[config.mk]
export PLATFORM = ihp-sg13g2
export DESIGN_NAME = mmio_io_bridge
export DESIGN_NICKNAME = d
export VERILOG_FILES = /design/src/rtl/mmio_pkg.sv /design/src/rtl/mmio_sync_edge.sv /design/src/rtl/mmio_io_bridge.sv
export SDC_FILE = /design/constraint.sdc
export NUM_CORES = 1
export LEC_CHECK = 0
export BUFFER_PORTS_ARGS = -buffer_cell sg13g2_buf_2
export CELL_PAD_IN_SITES_DETAIL_PLACEMENT = 2
export CELL_PAD_IN_SITES_GLOBAL_PLACEMENT = 2
export CORE_ASPECT_RATIO = 0.75
export CORE_MARGIN = 22
export CORE_UTILIZATION = 37
export CTS_CLUSTER_DIAMETER = 60
export CTS_CLUSTER_SIZE = 8
export DETAILED_ROUTE_END_ITERATION = 10
export GPL_TIMING_DRIVEN = 1
export HOLD_SLACK_MARGIN = 0.15
export PLACE_DENSITY = 0.93
export SLEW_MARGIN = 30
export SYNTH_ARGS = -nofsm -noshare
export SYNTH_HDL_FRONTEND = slang
export SYNTH_SLANG_ARGS = --single-unit
[constraint.sdc]
create_clock -name clk -period 2 [get_ports clk]
set_input_delay 0.2 -clock clk [delete_from_list [all_inputs] [get_ports clk]]
set_output_delay 0.2 -clock clk [all_outputs]
set_load 0.02 [all_outputs]
[src/rtl/mmio_pkg.sv]
// Address-map constants and decode helpers shared by the MMIO I/O bridge.
package mmio_pkg;

  localparam logic [15:0] DEF_IO_BASE = 16'hCFFD;
  localparam int unsigned IN_OFS      = 0;

  function automatic int unsigned out_ofs(input int unsigned n_in);
    return IN_OFS + n_in;
  endfunction

  function automatic int unsigned status_ofs(input int unsigned n_in, input int unsigned n_out);
    return IN_OFS + n_in + n_out;
  endfunction

  // True when the window offset lands on IN, OUT or STATUS; everything above reads 0.
  function automatic logic ofs_valid(input longint unsigned ofs, input int unsigned n_in,
                                     input int unsigned n_out);
    return ofs <= 64'(status_ofs(n_in, n_out));
  endfunction

endpackage

[src/rtl/mmio_sync_edge.sv]
// Input synchroniser (STAGES flops) plus, with MMIO_IRQ_EN, a history flop
// that raises chg_o while the synchronised value differs from last cycle's.
module mmio_sync_edge #(
  parameter int unsigned W      = 16,
  parameter int unsigned STAGES = 2
) (
  input  logic         clk,
  input  logic         reset,
  input  logic [W-1:0] async_i,
  output logic [W-1:0] sync_o,
  output logic         chg_o
);

  logic [W-1:0] stage_q [STAGES];

  always_ff @(posedge clk) begin
    if (reset) begin
      for (int s = 0; s < STAGES; s++) stage_q[s] <= '0;
    end else begin
      stage_q[0] <= async_i;
      for (int s = 1; s < STAGES; s++) stage_q[s] <= stage_q[s-1];
    end
  end

  assign sync_o = stage_q[STAGES-1];

`ifdef MMIO_IRQ_EN
  logic [W-1:0] prev_q;

  always_ff @(posedge clk) begin
    if (reset) prev_q <= '0;
    else       prev_q <= sync_o;
  end

  assign chg_o = (sync_o != prev_q);
`else
  assign chg_o = 1'b0;
`endif

endmodule

[src/rtl/mmio_io_bridge.sv]
// CPU/RAM-port-A I/O bridge: gates RAM writes in the I/O window, returns I/O reads with RAM timing.
// Optional MMIO_IRQ_EN builds change-detect pending bits, W1C STATUS and the irq output.
module mmio_io_bridge
  import mmio_pkg::*;
#(
  parameter int unsigned       DATA_W      = 16,
  parameter int unsigned       ADDR_W      = 16,
  parameter logic [ADDR_W-1:0] IO_BASE     = ADDR_W'(DEF_IO_BASE),
  parameter int unsigned       N_IN        = 2,
  parameter int unsigned       N_OUT       = 2,
  parameter int unsigned       SYNC_STAGES = 2
) (
  input  logic                    clk,
  input  logic                    reset,
  input  logic [ADDR_W-1:0]       cpu_addr,
  input  logic                    cpu_wren,
  input  logic [DATA_W-1:0]       cpu_wdata,
  output logic [DATA_W-1:0]       cpu_rdata,
  output logic                    ram_wren,
  input  logic [DATA_W-1:0]       ram_q,
  input  logic [N_IN*DATA_W-1:0]  in_ports,
  output logic [N_OUT*DATA_W-1:0] out_ports,
  output logic                    irq
);

  localparam int unsigned     OUT_OFS    = out_ofs(N_IN);
  localparam int unsigned     STATUS_OFS = status_ofs(N_IN, N_OUT);
  localparam longint unsigned ADDR_MAX   = (64'd1 << ADDR_W) - 64'd1;

  if ((64'(IO_BASE) + 64'(N_IN) + 64'(N_OUT) > ADDR_MAX) || N_IN < 1 || N_IN > 8 ||
      N_OUT < 1 || N_OUT > 8 || SYNC_STAGES < 2) begin : g_cfg_check
    $error("mmio_io_bridge: illegal configuration or I/O map overruns the address space");
  end

  logic                   io_hit;
  logic [ADDR_W-1:0]      ofs;
  logic [DATA_W-1:0]      in_sync [N_IN];
  logic [N_IN-1:0]        in_chg;
  logic [DATA_W-1:0]      out_d   [N_OUT];
  logic [DATA_W-1:0]      out_q   [N_OUT];
  logic [DATA_W-1:0]      io_rdata_d;
  logic [DATA_W-1:0]      io_rdata_q;
  logic                   io_hit_q;

  assign io_hit    = (cpu_addr >= IO_BASE);
  assign ofs       = cpu_addr - IO_BASE;
  assign ram_wren  = cpu_wren & ~io_hit;
  assign cpu_rdata = io_hit_q ? io_rdata_q : ram_q;

  for (genvar i = 0; i < N_IN; i++) begin : g_in
    mmio_sync_edge #(.W(DATA_W), .STAGES(SYNC_STAGES)) u_sync (
      .clk     (clk),
      .reset   (reset),
      .async_i (in_ports[i*DATA_W +: DATA_W]),
      .sync_o  (in_sync[i]),
      .chg_o   (in_chg[i])
    );
  end

  for (genvar j = 0; j < N_OUT; j++) begin : g_out
    assign out_ports[j*DATA_W +: DATA_W] = out_q[j];
  end

`ifdef MMIO_IRQ_EN
  logic [N_IN-1:0] pend_q, pend_d, pend_clr;
  logic            irq_q;

  assign pend_clr = (cpu_wren && io_hit && ofs == ADDR_W'(STATUS_OFS)) ? cpu_wdata[N_IN-1:0] : '0;
  // A change pulse in the same cycle as a clear re-arms the bit.
  assign pend_d   = (pend_q & ~pend_clr) | in_chg;

  always_ff @(posedge clk) begin
    if (reset) begin
      pend_q <= '0;
      irq_q  <= 1'b0;
    end else begin
      pend_q <= pend_d;
      irq_q  <= |pend_d;
    end
  end

  assign irq = irq_q;
`else
  logic unused_chg;
  assign unused_chg = ^in_chg;
  assign irq        = 1'b0;
`endif

  // Read value comes from pre-write register contents, giving old-data read-during-write.
  always_comb begin
    io_rdata_d = '0;
    for (int j = 0; j < N_OUT; j++) out_d[j] = out_q[j];
    if (io_hit && ofs_valid(64'(ofs), N_IN, N_OUT)) begin
      for (int i = 0; i < N_IN; i++) begin
        if (ofs == ADDR_W'(IN_OFS + i)) io_rdata_d = in_sync[i];
      end
      for (int j = 0; j < N_OUT; j++) begin
        if (ofs == ADDR_W'(OUT_OFS + j)) begin
          io_rdata_d = out_q[j];
          if (cpu_wren) out_d[j] = cpu_wdata;
        end
      end
`ifdef MMIO_IRQ_EN
      if (ofs == ADDR_W'(STATUS_OFS)) io_rdata_d = DATA_W'(pend_q);
`endif
    end
  end

  always_ff @(posedge clk) begin
    if (reset) begin
      io_hit_q   <= 1'b0;
      io_rdata_q <= '0;
      for (int j = 0; j < N_OUT; j++) out_q[j] <= '0;
    end else begin
      io_hit_q   <= io_hit;
      io_rdata_q <= io_rdata_d;
      for (int j = 0; j < N_OUT; j++) out_q[j] <= out_d[j];
    end
  end

endmodule
==> out/qor.yml, run 1 <==
outcome: "finished with violations"
failing_checks: "max-fanout violations"
finalCritPeriodShare: 0.785
layout_commonest_cell: "sg13g2_buf_2"
vias: 3985
timing.critical_path.fanout_max: 8
rsz0062_at_grt: "no"
num_io_pins: 133
num-nets-final: 815
fmax_mhz: 637
worst_pin_slew_ns: 0.330
syn_inst: 379
insertion_delay_ns: 0.37
ys_seq_elements: 113
gp_congestion: 0.557
die_height_um: 176
hold_slack_ns: 0.147
worst_clock_skew_ns: 0.00726
leading_cell_types_in_the_layout_fill_and_taps_excluded: "sg13g2_buf_2, sg13g2_dfrbpq_1, sg13g2_tiehi"
topRoutingLayerUsed: "Metal4"
cts_max_level: 5
antenna-diode-count: 0
crit_required_ns: 2.24
grt_first_pass_wirelength_um: 38300
powerDensity_nw_per_um2: 524
r2r_start: "out_q[0][0]"
synth_cell_types: 29
timing.hold.worst.start: "reset"
placement_rows: 34
gr-usage-all-layers: 0.0912
critical_path.startpoint_type: "input pin"
flow.area_growth_from_synthesis_pct: 51.8
clockBufferDepth: 3
post_route_cells_drive_above_1_share: 0.256
wl_metal2_um: 14700
tapCellCount: 0
class_of_the_most_critical_setup_path: "in2reg"
netlist.area_leader.share: 0.642
detailed_routing_iteration_count_for_the_pre_antenna_repair_pass: 4
cts_tree: "done"
fin_crit_ns: 1.57
drcViolationCount: 0
fp.coreArea_um2: 22600
numPortBuffers: 131
grt_pass1_vias: 4565
setup_violations_final: 0
register_area_share_after_synthesis: 0.642
vdd_ir_drop_max_v: 0.0112
start_util: 0.381
detail_route.wirelength_um: 25900
wl_metal4_um: 622
slew_headroom: 0.869
yosysWarnings: 1
postCtsSetupBuffers: 0
postLayoutCoreUtil: 0.578
hold_class: "in2reg"
num-fill-cells: 1269
maxCapViolCount: 0
die_width_um: 220
grt_max_degree: 17
overall_overflow_remaining_after_global_route: 0
worstSetupStartpoint: "cpu_addr[15]"
cts.reportedPaths.clkPinSlew_ns: 0.03
avgSynthCellArea_um2: 22.7
critical_path.endpoint_type: "flop"
routed_via_density: 5.35
place.detailed.hpwl_um: 16700
number_of_antenna_violations_at_the_first_check_in_global_routing: 0
die_area_um2: 38800
ant_nets: 0
synth_largest_area_cell: "sg13g2_dfrbpq_1"
synth.top_cells.by_area: "sg13g2_dfrbpq_1, sg13g2_mux2_1, sg13g2_nor2b_1"
drt-initial-drc-count: 199
report.final.hold_viol_count: 0
wire_per_inst_um: 34.7
tns_ns: 0
metal3WireLength_um: 10600
mappedNetlistArea_um2: 8620
clk_sinks: 113
maxSlewViolCount: 0
leakage_nw: 695
cts.root.buffer_cell: "sg13g2_buf_8"
data_arrival_critical_path_ns: 1.81
cts_inserted_buffers: 49
max_fanout_violation_count: 1
## routing by layer
layer,global-route usage,vias up
Metal4,0.00321,0
Metal2,0.242,1928
Metal1,-,1986
Metal3,0.133,71
Metal5,0,-
## power by group
part / internal, mW / switching (mW)
clock network: 2.39 / 1.01
registers: 3.12 / 0.0152
logic: 0.169 / 0.149
## critical path, stage by stage
cell	delay (ns)
sg13g2_dlygate4sd3_1	0.35
sg13g2_buf_2	0.08
sg13g2_nand3b_1	0.15
sg13g2_nand2b_2	0.17
sg13g2_nor4_2	0.26
sg13g2_buf_1	0.28
sg13g2_mux2_1	0.23
sg13g2_nor2b_1	0.09
## worst paths after layout
path	endpoint	depth (start not counted)	slack (ns)
setup / recovery	out_q[0][25]	8	0.43
hold reg to reg	g_in[1].u_sync.stage_q[0][24]	1	0.26
setup reg to reg	io_rdata_q[0]	4	1.21
hold / removal	g_in[1].u_sync.stage_q[0][6]	3	0.15
## state kept, by name, summed over array words and instances, names as in the netlist
signal and cells:
g_in.u_sync.stage_q 64, io_hit_q 1, io_rdata_q 16, out_q 32
## per-stage QoR
stage / instance area (um^2) / std cells / setup slack [ns] / power [mW]
after floorplan: 9430 / 491 / 0.562 / 3.28
after global placement: 10600 / 627 / 0.368 / 3.38
after detailed placement: 10600 / 627 / 0.289 / 3.39
after CTS: 13100 / 745 / 0.447 / 6.83
after global routing: 13100 / 745 / 0.329 / 7.03
final: 13100 / 745 / 0.430 / 6.86
## kinds of logic after synthesis
group | Yosys count | synth area share
compound gates | 36 | 0.0433
buf+inv | 27 | 0.0269
flops | 113 | 0.642
mux | 64 | 0.136
other cells | 2 | 0.00168
simple gates | 137 | 0.150
## synthesized netlist by cell type
cell type / count
sg13g2_dfrbpq_1: 113
sg13g2_inv_1: 2
sg13g2_nand2b_1: 1
sg13g2_a22oi_1: 16
sg13g2_nand2b_2: 1
sg13g2_mux2_2: 6
sg13g2_nand3_1: 2
sg13g2_dlygate4sd2_1: 1
sg13g2_or3_1: 1
sg13g2_tielo: 1
sg13g2_nand4_1: 3
sg13g2_nor2b_1: 97
sg13g2_buf_4: 2
sg13g2_nand2_1: 13
sg13g2_tiehi: 1
sg13g2_nor3_1: 6
sg13g2_nor2_1: 2
sg13g2_nor4_2: 4
sg13g2_o21ai_1: 15
sg13g2_and2_1: 1
sg13g2_buf_1: 20
sg13g2_a21o_1: 5
sg13g2_or2_1: 2
sg13g2_mux2_1: 58
sg13g2_nor4_1: 2
sg13g2_buf_2: 1
sg13g2_and3_1: 1
sg13g2_buf_8: 1
sg13g2_nand3b_1: 1
## what timing repair did
action,in CTS,in global routing
gates resized for setup,0,0
endpoints found under the hold margin,64,0
hold buffers,54,0
## area by class of cell
class	count	area [um^2]	area share
Timing Repair Buffer	215	2290	0.175
Tie cell	114	827	0.0632
Sequential cell	113	5540	0.423
Multi-Input combinational cell	237	2840	0.217
Inverter	2	10.9	0.000832
Clock buffer	49	1500	0.115
Clock inverter	15	81.6	0.00624
(Power assumes the default switching activity.)
==> run 2, diff against run 1 <==
Settings changed: CORE_UTILIZATION 37 to 33, PLACE_DENSITY 0.93 to 0.88.
Clock period 2 ns to 1.3 ns, I/O delays scaled along.
==> run 2 against run 1 <==
The run still ends with max-fanout violations unresolved. Routed wire length is 5.9% lower. Cell area is 2.2% higher. Flip-flop and latch count stayed put. Critical endpoint is now out_q[0][31]. Highest routed layer unchanged.
==> out/qor.yml, run 2 (same netlist as run 1, synthesis figures left out) <==
die_width_um: 231  # +4.7%
placement_rows: 36  # +5.9%
insertion_delay_ns: 0.36  # about the same
setup_violations_final: 0  # unchanged
routed_via_density: 5.09  # -4.9%
leading_cell_types_in_the_layout_fill_and_taps_excluded: "sg13g2_buf_2, sg13g2_dfrbpq_1, sg13g2_tiehi"
tapCellCount: 0  # unchanged
vdd_ir_drop_max_v: 0.0736  # +560%
fmax_mhz: 799
vias: 3893  # -2.3%
slew_headroom: 0.900  # +0.0312
pwr-share-comb: 0.047  # about the same
antenna-diode-count: 0  # unchanged
grt_first_pass_wirelength_um: 36200  # -5.5%
failing_checks: "max-fanout violations"
switching_share: 0.165  # -0.00637
critical_path.startpoint_type: "input pin"
number_of_antenna_violations_at_the_first_check_in_global_routing: 0  # unchanged
cts_inserted_buffers: 49  # unchanged
timing.critical_path.fanout_max: 8  # unchanged
place.detailed.hpwl_um: 16700  # +0.20%
worst_clock_skew_ns: 0.00410  # -0.00316 ns
class_of_the_most_critical_setup_path: "in2reg"
maxCapViolCount: 0  # unchanged
num-nets-final: 835  # +2.5%
worst_pin_slew_ns: 0.251  # -0.0783 ns
cts_max_level: 5  # unchanged
ant_nets: 0  # unchanged
leakage_nw: 849  # +22%
gr-usage-all-layers: 0.0776  # -0.0136
gp_congestion: 0.577  # +3.6%
setup.reg_to_reg.worst_slack_ns: 0.51  # -0.70 ns
detailed_routing_iteration_count_for_the_pre_antenna_repair_pass: 4  # unchanged
tns_ns: 0  # unchanged
cts_tree: "done"
die_height_um: 184  # +4.4%
die_area_um2: 42400  # +9.3%
max_fanout_violation_count: 1  # unchanged
crit_required_ns: 1.54  # -0.70 ns
powerDensity_nw_per_um2: 783  # +49%
power_internal_mw: 8.74  # +54%
fp.coreArea_um2: 25300  # +12%
hold_class: "in2reg"
critical_path.endpoint_type: "flop"
cts.reportedPaths.clkPinSlew_ns: 0.02  # about the same
num_io_pins: 133  # unchanged
fin_crit_ns: 1.25
outcome: "finished with violations"
power.share.sequential: 0.460  # +0.003
detail_route.wirelength_um: 24300  # -5.9%
grt_pass1_vias: 4504  # -1.3%
hold_slack_ns: 0.202  # +0.0545 ns
drcViolationCount: 0  # unchanged
total_switching_power_mw: 1.73  # +47%
drt-initial-drc-count: 143  # -28%
largest_registers: "g_in.u_sync.stage_q x64, out_q x32, io_rdata_q x16"
numPortBuffers: 131  # unchanged
register_bank_with_the_most_flops: "g_in.u_sync.stage_q"
data_arrival_critical_path_ns: 1.49  # -0.32 ns
layout_commonest_cell: "sg13g2_buf_2"
clk_sinks: 113  # unchanged
number_of_flip_flops_in_the_largest_register: 64  # unchanged
report.final.hold_viol_count: 0  # unchanged
flow.area_growth_from_synthesis_pct: 55.2
start_util: 0.340  # -0.0406
total_power_mw: 10.5  # +53%
finalCritPeriodShare: 0.963
power.share.clock: 0.493  # -0.003
num-fill-cells: 1487  # +17%
post_route_cells_drive_above_1_share: 0.264  # +0.00768
maxSlewViolCount: 0  # unchanged
wire_per_inst_um: 31.8  # -8.4%
overall_overflow_remaining_after_global_route: 0  # unchanged
cts.root.buffer_cell: "sg13g2_buf_8"
rsz0062_at_grt: "no"
clockBufferDepth: 3  # unchanged
grt_max_degree: 17  # unchanged
==> run 2: cell types whose count changed in the layout (fill, tap and decap cells not counted), sizes merged <==
| cell | change |
|---|---|
| buf | +18 |
| dlygate4sd3 | +2 |
==> run 2: power by group through the flow <==
stage / logic (mW) / registers [mW] / clock network (mW)
after CTS: 0.476 / 4.82 / 5.18
after global routing: 0.535 / 4.83 / 5.41
final: 0.488 / 4.82 / 5.16
after global placement: 0.347 / 4.85 / 0
after floorplan: 0.201 / 4.85 / 0
after detailed placement: 0.362 / 4.85 / 0
==> run 2: critical path: stages <==
cell	delay (ns)
sg13g2_dlygate4sd3_1	0.38
sg13g2_nand3b_1	0.15
sg13g2_nand2b_2	0.17
sg13g2_nor4_2	0.20
sg13g2_buf_8	0.14
sg13g2_buf_16	0.08
sg13g2_mux2_2	0.17
sg13g2_nor2b_1	0.08
==> run 2: final timing paths <==
check,endpoint,start,cells past startpoint
worst min-delay path,io_rdata_q[0],cpu_addr[1],4
worst max-delay path,out_q[0][31],cpu_addr[15],8
worst min register to register,g_in[1].u_sync.stage_q[0][19],g_in[1].u_sync.stage_q[0][3],1
worst max register to register,io_rdata_q[0],out_q[0][0],4
==> run 2: what timing repair did <==
item,4_1_cts,5_1_grt
hold endpoints to repair,68,0
setup buffers,0,6
resized for setup,0,3
hold buffers,56,0
endpoints found under the setup margin,0,8
==> run 2: area by class of cell <==
cell class / count / area [um^2] / share of cell area
clock buffers: 49 / 1500 / 0.112
inverters: 2 / 10.9 / 0.000814
tie cells: 114 / 827 / 0.0619
repair buffers: 235 / 2570 / 0.192
flip-flops and latches: 113 / 5540 / 0.414
multi-input cells: 237 / 2840 / 0.212
clock inverters: 15 / 81.6 / 0.00610
==> run 2: metal layers <==
| metal | vias to the layer above | routed length (um) | global-route usage |
|---|---|---|---|
| Metal5 | - | 0 | 0 |
| Metal4 | 0 | 336 | 0 |
| Metal3 | 51 | 10000 | 0.117 |
| Metal2 | 1809 | 14000 | 0.204 |
| Metal1 | 2033 | - | - |
==> run 2: per-stage QoR <==
step	util	setup slack [ns]	area (um^2)	std cells
floorplan	-	-0.0542	9430	491
global placement	0.427	-0.0461	10800	640
detailed placement	0.427	-0.0978	10800	640
CTS	0.526	0.0161	13300	760
global route	0.528	0.00706	13400	765
finish	0.528	0.0477	13400	765
==> run 3, diff against run 2 <==
==> constraint.sdc (replaced) <==
create_clock -name clk -period 1.3 [get_ports clk]
set_input_delay 0.065 -clock clk [delete_from_list [all_inputs] [get_ports clk]]
set_output_delay 0.065 -clock clk [all_outputs]
set_load 0.02 [all_outputs]
==> run 3 against run 2 <==
Register-to-register slack worse by 0.03 ns. Via count is 2.0% higher. Cell count is 0.52% higher. Maximum frequency is 0.18% lower. Global-route usage is 0.12 points higher. Largest cell class unchanged. Routed wire length is 1.5% higher. The flow still finishes with violations (max-fanout violations). Utilization is 0.34 points higher. First-iteration DRC count is 6.3% higher. Total power hardly changed. Critical path depth is 4 higher. Clock skew is 0.0033 ns higher.
==> out/qor.yml, run 3 (same netlist as run 1, synthesis figures left out) <==
cpMostUsedCell: "sg13g2_buf_1"
crit_path_cell_trace: "dlygate4sd3_1 > buf_2 > nand3b_1 > nand2b_2 > buf_1 > buf_1 > buf_1 > nor4_2 > buf_2 > buf_8 > nand2_2 > o21ai_1"
postLayoutCoreUtil: 0.531  # +0.00344
powerDensity_nw_per_um2: 779  # -0.58%
layout_commonest_cell: "sg13g2_buf_2"
insertion_delay_ns: 0.37  # about the same
die_width_um: 231  # unchanged
family_with_the_most_delay_on_the_worst_path: "buffers and inverters"
maxSlewViolCount: 0  # unchanged
place.detailed.hpwl_um: 16600  # -0.76%
failing_checks: "max-fanout violations"
post_route_cells_drive_above_1_share: 0.274  # +0.0103
leading_cell_types_in_the_layout_fill_and_taps_excluded: "sg13g2_buf_2, sg13g2_dfrbpq_1, sg13g2_tiehi"
register_bank_with_the_most_flops: "g_in.u_sync.stage_q"
grt_max_degree: 17  # unchanged
data_arrival_critical_path_ns: 1.48  # about the same
worst_clock_skew_ns: 0.00743  # +0.00332 ns
cts_inserted_buffers: 49  # unchanged
num_io_pins: 133  # unchanged
wl_metal2_um: 13900  # -0.72%
final_critical_path_setup_slack_ns: 0.0455  # -0.00223 ns
final_cell_count_no_fill: 769  # +0.52%
cts.root.buffer_cell: "sg13g2_buf_8"
worst_pin_slew_ns: 0.232  # -0.0189 ns
tapCellCount: 0  # unchanged
numPortBuffers: 131  # unchanged
class_of_the_most_critical_setup_path: "in2reg"
gp_congestion: 0.574  # -0.52%
overall_overflow_remaining_after_global_route: 0  # unchanged
leakage_nw: 844  # -0.53%
maxCapViolCount: 0  # unchanged
timing.critical_path.fanout_max: 8  # unchanged
grt_first_pass_wirelength_um: 36600  # +1.2%
drcViolationCount: 0  # unchanged
dp_cells: 634  # -0.94%
cts_tree: "done"
gr-usage-all-layers: 0.0788  # +0.00120
critical-path-slowest-cell: "sg13g2_dlygate4sd3_1"
fp.coreArea_um2: 25300  # unchanged
cp_num_buf_inv: 7  # +4
outcome: "finished with violations"
wire_per_inst_um: 32.1  # +1.0%
placement_rows: 36  # unchanged
number_of_antenna_violations_at_the_first_check_in_global_routing: 0  # unchanged
hold_class: "in2reg"
routed_via_density: 5.16  # +1.4%
slew_headroom: 0.907  # +0.00755
detailed_routing_iteration_count_for_the_pre_antenna_repair_pass: 4  # unchanged
drt-initial-drc-count: 152  # +6.3%
vias: 3969  # +2.0%
cts_max_level: 5  # unchanged
num-nets-final: 839  # +0.48%
setup_violations_final: 0  # unchanged
hold_slack_ns: 0.203  # +0.00174 ns
cts.reportedPaths.clkPinSlew_ns: 0.02  # about the same
fmax_mhz: 797  # -0.18%
largest_registers: "g_in.u_sync.stage_q x64, out_q x32, io_rdata_q x16"
metal3WireLength_um: 10400  # +3.6%
number_of_flip_flops_in_the_largest_register: 64  # unchanged
start_util: 0.340  # unchanged
clockBufferDepth: 3  # unchanged
finalCritPeriodShare: 0.965  # +0.00171
antenna-diode-count: 0  # unchanged
ant_nets: 0  # unchanged
vdd_ir_drop_max_v: 0.0169  # -77%
die_height_um: 184  # unchanged
wl_metal4_um: 449  # +34%
tns_ns: 0  # unchanged
clk_sinks: 113  # unchanged
crit_required_ns: 1.53  # about the same
detail_route.wirelength_um: 24700  # +1.5%
critical_path.startpoint_type: "input pin"
rsz0062_at_grt: "yes"
report.final.hold_viol_count: 0  # unchanged
max_fanout_violation_count: 1  # unchanged
detailedPlace.worstSlack_ns: -0.0861  # +0.0117 ns
die_area_um2: 42400  # unchanged
grt_pass1_vias: 4596  # +2.0%
flow.area_growth_from_synthesis_pct: 56.2
critical_path.endpoint_type: "flop"
fin_crit_ns: 1.25  # +0.00223 ns
cpPeakStageDelay_ns: 0.34  # -0.04 ns
run 3: cell count changes in the layout (fill, tap and decap cells not counted), moves of 2 or more:
cell | before | now
sg13g2_buf_1 | 38 | 36
sg13g2_nand2_1 | 13 | 8
sg13g2_nand2_2 | 0 | 5
sg13g2_dlygate4sd3_1 | 56 | 62
run 3: final cells by class:
cell class	count	area (um^2)
Fill cell	1476	11900
Multi-Input combinational cell	237	2880
Clock inverter	15	81.6
Timing Repair Buffer	239	2630
Tie cell	114	827
Sequential cell	113	5540
Clock buffer	49	1500
Inverter	2	10.9
run 3: path summary, 6_finish.rpt:
kind | startpoint | to | cells past startpoint | slack (ns)
max | cpu_addr[15] | io_rdata_q[1] | 12 | 0.05
min | cpu_wren | out_q[0][20] | 6 | 0.20
max reg2reg | out_q[0][0] | io_rdata_q[0] | 4 | 0.48
min reg2reg | g_in[1].u_sync.stage_q[0][13] | g_in[1].u_sync.stage_q[0][29] | 1 | 0.26
run 3: stage by stage:
step,power (mW),instance area (um^2)
finish,10.5,13500
global route,10.8,13500
CTS,10.5,13300
detailed placement,5.21,10700
global placement,5.20,10700
floorplan,5.05,9430
run 3: repair_timing:
| action | CTS | global route |
|---|---|---|
| gates resized for setup | 0 | 13 |
| hold buffers | 62 | 0 |
| setup buffers | 0 | 10 |
| endpoints found under the hold margin | 68 | 0 |
| endpoints found under the setup margin | 0 | 41 |
run 3: power breakdown:
part	internal, mW	switching (mW)	total [mW]
logic	0.276	0.225	0.501
clock network	3.67	1.48	5.16
registers	4.80	0.0196	4.82
total	8.75	1.73	10.5
run 3: tightest hold or removal path: cells and delay by family:
family | cells | cell delay [ns]
buffers and inverters | 3 | 0.20
multiplexers | 1 | 0.14
AND/OR/NAND/NOR | 2 | 0.12
run 3: metal layers:
metal	GRT usage	vias up	share of wire
Metal5	0	-	0
Metal4	0.00304	0	0.018
Metal3	0.118	48	0.42
Metal2	0.205	1886	0.56
Metal1	-	2035	-
